===== src/rtl/cons_comma_cmp.sv =====
// Per-clock comma detector for an N-octet word: lowest comma position and all-comma flag, 1-cycle registered.
// Optional HIT output (at least one comma) is enabled by defining CONS_COMMA_CMP_HIT_EN.
module cons_comma_cmp #(
  parameter int         N     = 2,
  parameter logic [7:0] COMMA = 8'b00111101,
  localparam int        DW    = $clog2(N)
) (
  input  logic                CLK,
  input  logic                RST,
  input  logic [N-1:0]        K,
  input  logic [N-1:0][7:0]   DI,
  output logic                CONSEC,
`ifdef CONS_COMMA_CMP_HIT_EN
  output logic                HIT,
`endif
  output logic [DW-1:0]       DO
);

  logic [N-1:0]  m;
  logic [DW-1:0] first;

  always_comb begin
    m = '0;
    for (int i = 0; i < N; i++) begin
      m[i] = K[i] && (DI[i] == COMMA);
    end
  end

  // Scanning from the top down lets the lowest matching octet win.
  always_comb begin
    first = '0;
    for (int i = N - 1; i >= 0; i--) begin
      if (m[i]) first = DW'(i);
    end
  end

  always_ff @(posedge CLK or posedge RST) begin
    if (RST) begin
      CONSEC <= 1'b0;
      DO     <= '0;
    end else begin
      CONSEC <= &m;
      if (|m) DO <= first;
    end
  end

`ifdef CONS_COMMA_CMP_HIT_EN
  always_ff @(posedge CLK or posedge RST) begin
    if (RST) HIT <= 1'b0;
    else     HIT <= |m;
  end
`endif

endmodule


===== config.mk =====
export PLATFORM = asap7
export DESIGN_NAME = cons_comma_cmp
export DESIGN_NICKNAME = d
export VERILOG_FILES = /design/src/rtl/cons_comma_cmp.sv
export SDC_FILE = /design/constraint.sdc
export NUM_CORES = 1
export LEC_CHECK = 0
export BUFFER_PORTS_ARGS = -buffer_cell BUFx2_ASAP7_75t_R
export CAP_MARGIN = 10
export CORE_AREA = 0.5 0.5 4.6 4.8
export CORNER = BC
export DETAILED_ROUTE_END_ITERATION = 10
export DIE_AREA = 0 0 5.1 5.3
export PLACE_DENSITY_LB_ADDON = 0.1
export SLEW_MARGIN = 20
export SYNTH_ARGS = -nofsm -noshare
export SYNTH_HDL_FRONTEND = slang
export SYNTH_SLANG_ARGS = --single-unit

===== constraint.sdc =====
# times in ps, capacitances in fF
create_clock -name CLK -period 240 [get_ports CLK]
set_input_delay 24 -clock CLK [delete_from_list [all_inputs] [get_ports CLK]]
set_output_delay 24 -clock CLK [all_outputs]
set_load 10 [all_outputs]

==> impl_metrics.py, run 1 <==
metrics = {
    "outcome": {
        "status": "completed",
    },
    "timing": {
        "rsz0062_at_grt": "false",
        "tns_ps": 0,
        "min_period_ps": 123.6,
        "fin_crit_sh_pct": 51.50,
        "setup_violations": 0,
        "hold_violations": 0,
        "hold_slack_ps": 10.59,
        "worst_pin_slew_ps": 34.38,
        "relSlewSlack_pct": 89.25,
        "fmax_ghz": 8.090,
        "skew_ps": 0,
        "slew_violations": 0,
    },
    "placement": {
        "dp_hpwl_um": 54.80,
        "numPortBuffers": 21,
        "place_congestion": 0.5032,
        "dp.cells": 75,
    },
    "clocking": {
        "clk_pin_slew_ps": 5,
        "cts_setup_buffers": 0,
        "cts_tree": "done",
        "clock_path_buffers": 2,
        "cts_sinks": 2,
        "clockRootBuffer": "BUFx2",
        "postCtsHoldBufs": 1,
        "cts-buffers-inserted": 3,
        "cts.htree.levels": 1,
        "ctsResizeCount": 0,
        "clock_latency_ps": 24,
    },
    "critical_path": {
        "crit_start": "DO",
        "reg2reg_to": "DO",
        "cp.required_ps": 216,
        "path_delay_family": "flip-flops",
        "worst_path_max_delay_cell": "DFFASRHQNx1",
        "worstPathCellList": "INVx1 -> BUFx2",
        "cp_data_arrival_time_ps": 100,
        "crit_cells": 2,
        "cp-endpoint": "DO",
        "critPathKind": "reg -> out",
        "start_kind": "flop",
        "cp-end-kind": "output pin",
        "timing.rr.start": "DO",
        "rr_worst_depth": 2,
        "slowest_delay_ps": 41,
        "timing.critical_path.buf_inv": 2,
        "worstPathMaxFanout": 2,
        "ff2ff_setup_slack_ps": 160,
    },
    "synth": {
        "syn-cell-area_um2": 2.318,
        "synth.distinct_cells": 13,
        "seq_area_frac_synth_pct": 32.70,
        "ys_ff_latch": 2,
        "synthCells": 23,
        "synth.avg_cell_area_um2": 0.1008,
        "yosysWarningCount": 1,
    },
    "global_routing": {
        "grt_pass1_vias": 340,
        "grt_overflow": 0,
        "grt_max_degree": 3,
        "grt_use_m4_pct": 2.301,
        "grt_pass1_wl_um": 99,
        "m3_usage_pct": 5.998,
        "grtUsagem2_pct": 5.195,
        "grt.busiest_layer": "M3",
        "grt_use_total_pct": 3.224,
    },
    "pwr": {
        "power_density_nw_per_um2": 9294,
        "leakagePower_nw": 2.390,
        "ir_drop_v": 0.001709,
        "p_total_mw": 0.04702,
    },
    "die": {
        "io_pins": 22,
        "core_um2": 16.40,
        "die_y_um": 5.300,
        "floorplan.initialDensity_pct": 14.13,
        "die_area_um2": 27.03,
        "core.rowCount": 15,
        "die_x_um": 5.100,
    },
    "cells_and_area": {
        "antennaDiodeCount": 0,
        "stdcell_count": 79,
        "multi_input_area_um2": 1.079,
        "n_fill_cell": 90,
        "seqCellArea_um2": 0.7582,
        "syn_to_final_growth_pct": 118.3,
        "drive_above_1_share_pct": 59.18,
        "final_nets": 71,
    },
    "detailed_routing": {
        "avgRoutedWirePerCell_um": 0.6962,
        "drt.antenna.violating_nets": 0,
        "drt-initial-drc-count": 1,
        "drt-pass1-iter-count": 2,
        "drc": 0,
        "vias": 262,
        "postRouteWirelength_um": 55,
        "avgViaCountPerCell": 3.316,
    },
    "flow_run": {
        "cap_violations": 0,
    },
    "hold_path": {
        "hp-class": "in -> async",
    },
}
[power by group]
part / switching [mW] / total (mW) / internal, mW / leakage [nW]
logic: 0.00616 / 0.0140 / 0.00788 / 2.03
registers: 0.000311 / 0.0102 / 0.00984 / 0.228
clock network: 0.00654 / 0.0228 / 0.0163 / 0.130
total: 0.0130 / 0.0470 / 0.0340 / 2.39
[worst min path at each step]
| stage | slack (ps) | to | cells after the start |
|---|---|---|---|
| 2_1_floorplan | 11 | CONSEC | 1 |
| 3_3_place_gp | 24 | DO | 2 |
| 3_5_place_dp | 24 | CONSEC | 2 |
| 4_1_cts | 11 | CONSEC | 3 |
| 5_1_grt | 10 | CONSEC | 3 |
| 6_report | 11 | CONSEC | 3 |
[layer usage]
metal	wire, um	up-vias	share of wire (%)
M3	27	25	49
M1	-	118	-
M7	0	-	0
M5	5	0	9.1
M4	5	12	9.1
M2	16	107	29
M6	0	0	0
[synth_stat cells]
cell type | count | share of area (%)
AND3x1 | 1 | 3.8
NAND2x1 | 1 | 3.8
OR3x1 | 1 | 3.8
NOR2x1 | 1 | 3.8
AND2x4 | 1 | 6.3
INVx1 | 10 | 19
TIEHIx1 | 1 | 1.9
DFFASRHQNx1 | 2 | 33
OR5x1 | 1 | 5.0
AND4x2 | 1 | 5.0
OA21x2 | 1 | 4.4
AND4x1 | 1 | 4.4
NOR2x2 | 1 | 6.3
[metrics by stage]
step           util (%)  cell area, um^2  setup slack (ps)
3_5_place_dp      29.07            4.768             118.7
6_report          30.84            5.059             116.4
2_1_floorplan         -            2.362             132.4
5_1_grt           30.84            5.059             112.3
3_3_place_gp      29.07            4.768             119.1
4_1_cts           30.84            5.059             115.4
[cells in the final DEF, fill, tap and decap left out]
cell type / instances
AND2x4: 1
AND3x1: 1
AND4x1: 1
AND4x2: 1
BUFx2: 25
DFFASRHQNx1: 2
INVx1: 10
NAND2x1: 1
NOR2x1: 1
NOR2x2: 1
OA21x2: 1
OR3x1: 1
OR5x1: 1
TIEHIx1: 2
[sequential cells by signal, summed over array words and instances (netlist names)]
register,count
DO,1
CONSEC,1
[cells by family (layout without fill, tap and decap cells)]
family | after synthesis | after routing | share of synthesized area, %
AOI/OAI and AO/OA | 1 | 1 | 4.403
buffers and inverters | 10 | 35 | 18.87
DFF | 2 | 2 | 32.70
and+or+nand+nor | 9 | 9 | 42.14
other | 1 | 2 | 1.887
[layout make-up]
class / count / area share [%]
clock buffer: 3 / 4.323
tie: 2 / 1.729
sequential: 2 / 14.99
timing repair buffer: 22 / 31.70
multi-input combinational: 10 / 21.33
tap: 30 / 17.29
inverter: 10 / 8.646
[worst register-to-register path, stage by stage, from the launching register on]
cell and delay (ps):
DFFASRHQNx1 41, OA21x2 19, NOR2x2 7
No activity file was read; power rests on OpenSTA's default activity.
==> inputs of run 2 (changes only) <==
Settings changed: ABC_AREA set to 1.
Clock period 240 ps to 127 ps, I/O delays scaled along.
==> impl_metrics.py, run 2 <==
metrics = {
    "placement": {
        "place_congestion": 0.4722,
        "dp_hpwl_um": 50.70,
        "dpl_cell_area_um2": 5.293,
        "dpl_worst_slack_ps": 34.73,
        "numPortBuffers": 21,
        "dp.cells": 78,
    },
    "global_routing": {
        "grtUsagem2_pct": 4.390,
        "grt_max_degree": 3,
        "m3_usage_pct": 5.263,
        "grt_use_m4_pct": 1.062,
        "grt_pass1_vias": 347,
        "grt.busiest_layer": "M3",
        "grt_pass1_wl_um": 93,
        "grt_overflow": 0,
        "grt_use_total_pct": 2.870,
    },
    "clocking": {
        "clock_path_buffers": 2,
        "clock_latency_ps": 24,
        "cts_setup_buffers": 0,
        "cts-buffers-inserted": 3,
        "clk_pin_slew_ps": 5,
        "cts_tree": "done",
        "cts_sinks": 2,
        "cts.htree.levels": 1,
        "clockRootBuffer": "BUFx2",
    },
    "cells_and_area": {
        "mostFrequentLayoutCells": "BUFx2 (26), INVx1 (6), NAND2x1 (5)",
        "final_area_um2": 5.657,
        "final_nets": 75,
        "antennaDiodeCount": 0,
        "final_common_cell": "BUFx2",
        "drive_above_1_share_pct": 58.49,
        "finish.utilization_pct": 34.49,
        "stdcell_count": 83,
        "syn_to_final_growth_pct": 98.98,
        "biggestRegsByFlops": "CONSEC: 1 flops, DO: 1 flops",
    },
    "synth": {
        "synthCells": 26,
        "synth_flop_cell": "DFFASRHQNx1",
        "synth.distinct_cells": 12,
        "synthTopCellsByCount": "INVx1 (6), NAND2x1 (5)",
        "yosysWarningCount": 1,
        "synth.avg_cell_area_um2": 0.1093,
        "ys_ff_latch": 2,
        "seq_area_frac_synth_pct": 26.67,
        "synth_top_area_cell": "DFFASRHQNx1",
        "synth_top_area_share_pct": 26.67,
        "synthTopCellsByArea": "DFFASRHQNx1 (27%), NAND2x1 (15%), NOR2x2 (10%), INVx1 (9.2%), AND3x1 (6.2%)",
        "syn-cell-area_um2": 2.843,
        "async_reset_ff_share_pct": 100.0,
        "yosysMostFrequentCell": "INVx1",
    },
    "die": {
        "die_y_um": 5.300,
        "core.rowCount": 15,
        "die_area_um2": 27.03,
        "io_pins": 22,
        "floorplan.initialDensity_pct": 17.33,
        "core_um2": 16.40,
        "die_x_um": 5.100,
    },
    "detailed_routing": {
        "wl_m2_um": 13,
        "vias": 280,
        "dr_wl_m3_um": 22,
        "drt.antenna.violating_nets": 0,
        "drt-pass1-iter-count": 2,
        "drt-initial-drc-count": 1,
        "avgRoutedWirePerCell_um": 0.6145,
        "dr_wl_m4_um": 4,
        "postRouteWirelength_um": 51,
        "avgViaCountPerCell": 3.373,
        "drc": 0,
    },
    "timing": {
        "setup_ws_ps": 13.37,
        "rsz0062_at_grt": "false",
        "min_period_ps": 113.6,
        "fmax_ghz": 8.800,
        "tns_ps": 0,
        "slew_violations": 0,
        "setup_violations": 0,
        "hold_violations": 0,
        "fin_crit_sh_pct": 89.47,
        "relSlewSlack_pct": 89.23,
        "hold_slack_ps": 10.81,
        "worst_pin_slew_ps": 34.47,
        "skew_ps": 0,
    },
    "pwr": {
        "ir_drop_v": 0.002889,
        "leakagePower_nw": 2.635,
        "power_density_nw_per_um2": 16120,
        "p_total_mw": 0.09117,
    },
    "hold_path": {
        "hp-class": "in -> async",
    },
    "critical_path": {
        "start_kind": "flop",
        "worstPathMaxFanout": 2,
        "cp-end-kind": "output pin",
        "cp_data_arrival_time_ps": 101,
        "cp.required_ps": 114,
        "critPathKind": "reg -> out",
    },
    "flow_run": {
        "cap_violations": 0,
    },
    "outcome": {
        "status": "completed",
    },
}
-- run 2: worst max-delay path: stages, from the launching register on --
cell and delay (ps):
DFFASRHQNx1 37, INVx1 12, BUFx2 28
-- run 2: layer usage --
metal	part of all wire, %	vias to the layer above
M1	-	126
M2	25	114
M3	43	24
M4	7.8	16
M5	20	0
M6	0	0
M7	0	-
-- run 2: kinds of logic after synthesis --
logic type             count (synthesis)  share of synthesized area (%)
AND/OR/NAND/NOR                       14                          54.36
buffers and inverters                  8                          13.33
flip-flops                             2                          26.67
AO/OA/AOI/OAI                          1                          4.103
other                                  1                          1.538
-- run 2: worst paths after layout --
| kind | from | endpoint | cells past startpoint | slack, ps |
|---|---|---|---|---|
| min in group CLK | DI[7] | CONSEC | 4 | 17 |
| worst max-delay path | DO | DO | 2 | 13 |
| worst min-delay path | RST | CONSEC | 4 | 11 |
| worst max register to register | DO | DO | 3 | 46 |
| worst min register to register | DO | DO | 3 | 48 |
| max in group asynchronous | RST | DO | 4 | 105 |
-- run 2: final cells by class --
class	instances	area, um^2
sequential	2	0.7582
inverter	8	0.3791
multi-input combinational	15	1.662
tie	2	0.08748
fill	97	10.75
tap	30	0.8748
clock buffer	3	0.2187
timing repair buffer	23	1.677
-- run 2: power breakdown --
| group | switching, mW | internal (mW) | total [mW] |
|---|---|---|---|
| sequential | 0.000291 | 0.0155 | 0.0157 |
| clock | 0.0126 | 0.0308 | 0.0434 |
| combinational | 0.0160 | 0.0161 | 0.0320 |
| total | 0.0288 | 0.0623 | 0.0912 |
-- run 2: repair_timing --
action	CTS	global route
hold buffers	2	0
endpoints found under the hold margin	2	0
resized for setup	0	0
==> inputs of run 3 (changes only) <==
Settings changed: CELL_PAD_IN_SITES_DETAIL_PLACEMENT set to 0, CELL_PAD_IN_SITES_GLOBAL_PLACEMENT set to 1.
==> impl_metrics.py, run 3 (synthesis results as in run 2) <==
metrics = {
    "die": {
        "core.rowCount": 15,
        "die_y_um": 5.300,
        "floorplan.initialDensity_pct": 17.33,
        "io_pins": 22,
        "die_x_um": 5.100,
        "die_area_um2": 27.03,
        "core_um2": 16.40,
    },
    "clocking": {
        "cts_setup_buffers": 0,
        "clockRootBuffer": "BUFx2",
        "clk_pin_slew_ps": 5,
        "cts_tree": "done",
        "ctsResizeCount": 0,
        "cts-buffers-inserted": 3,
        "clock_latency_ps": 24,
        "cts_sinks": 2,
        "clock_path_buffers": 2,
        "cts.htree.levels": 1,
        "postCtsHoldBufs": 2,
    },
    "outcome": {
        "status": "completed",
    },
    "cells_and_area": {
        "stdcell_count": 83,
        "biggestRegsByFlops": "CONSEC: 1 flops, DO: 1 flops",
        "final_nets": 75,
        "antennaDiodeCount": 0,
        "drive_above_1_share_pct": 58.49,
        "seqCellArea_um2": 0.7582,
        "n_fill_cell": 91,
        "mostFrequentLayoutCells": "BUFx2 (26), INVx1 (6), NAND2x1 (5)",
        "final_common_cell": "BUFx2",
        "multi_input_area_um2": 1.662,
        "syn_to_final_growth_pct": 98.98,
    },
    "placement": {
        "numPortBuffers": 21,
        "dp_hpwl_um": 55.80,
        "place_congestion": 0.4958,
        "dp.cells": 78,
        "dpl_worst_slack_ps": 33.79,
    },
    "timing": {
        "hold_slack_ps": 11.30,
        "relSlewSlack_pct": 89.15,
        "hold_violations": 0,
        "min_period_ps": 113.7,
        "worst_pin_slew_ps": 34.73,
        "rsz0062_at_grt": "false",
        "fmax_ghz": 8.795,
        "setup_violations": 0,
        "setup_ws_ps": 13.29,
        "tns_ps": 0,
        "slew_violations": 0,
        "skew_ps": 0,
        "fin_crit_sh_pct": 89.53,
    },
    "pwr": {
        "power_density_nw_per_um2": 16030,
        "p_total_mw": 0.09066,
        "ir_drop_v": 0.003087,
        "leakagePower_nw": 2.635,
    },
    "detailed_routing": {
        "avgViaCountPerCell": 3.566,
        "drc": 0,
        "avgRoutedWirePerCell_um": 0.6747,
        "vias": 296,
        "drt.antenna.violating_nets": 0,
        "drt-initial-drc-count": 1,
        "drt-pass1-iter-count": 2,
        "postRouteWirelength_um": 56,
    },
    "critical_path": {
        "path_delay_family": "buffers and inverters",
        "worst_path_max_delay_cell": "DFFASRHQNx1",
        "cp_data_arrival_time_ps": 101,
        "critPathKind": "reg -> out",
        "cp-end-kind": "output pin",
        "cp.required_ps": 114,
        "slowest_delay_ps": 37,
        "worstPathMaxFanout": 2,
        "timing.critical_path.buf_inv": 2,
        "worstPathCellList": "INVx1 -> BUFx2",
        "start_kind": "flop",
        "ff2ff_setup_slack_ps": 46,
    },
    "global_routing": {
        "grt_pass1_vias": 332,
        "grt_overflow": 0,
        "grt_max_degree": 3,
        "grt_pass1_wl_um": 96,
        "grt_use_total_pct": 3.163,
    },
    "flow_run": {
        "cap_violations": 0,
    },
    "hold_path": {
        "hp-class": "in -> async",
    },
}
## run 3: cell counts in the layout (fill, tap and decap cells not counted)
Identical to the previous run, type by type.
## run 3: area by class of cell
cell class	instances	share of cell area [%]
repair buffers	23	29.64
multi-input cells	15	29.38
well taps	30	15.46
flip-flops and latches	2	13.40
inverters	8	6.701
clock buffers	3	3.866
tie cells	2	1.546
## run 3: worst min-delay path, stage by stage
cell   delay (ps)
BUFx2          10
BUFx2          12
BUFx2          12
INVx1           7
## run 3: final timing paths
| kind | start | endpoint | cells after the start |
|---|---|---|---|
| max | DO | DO | 2 |
| min | RST | CONSEC | 4 |
| max reg2reg | DO | DO | 3 |
| min reg2reg | DO | DO | 3 |
| max in group asynchronous | RST | DO | 4 |
| min in group CLK | DI[7] | CONSEC | 4 |
## run 3: through the flow
step                      utilization [%]  area [um^2]
after floorplan                         -        2.887
after global placement              32.27        5.293
after detailed placement            32.27        5.293
after CTS                           34.49        5.657
after global routing                34.49        5.657
final                               34.49        5.657
## run 3: power breakdown
group          total (mW)  switching [mW]  internal [mW]
registers          0.0158        0.000298         0.0155
clock network      0.0428          0.0120         0.0308
logic              0.0322          0.0161         0.0161
## run 3: routing by layer
metal	vias to the layer above	GRT usage (%)	wire length, um
M7	-	0	0
M6	0	0	0
M5	0	4.659	9
M4	16	1.062	5
M3	24	5.630	27
M2	130	4.369	13
M1	126	-	-
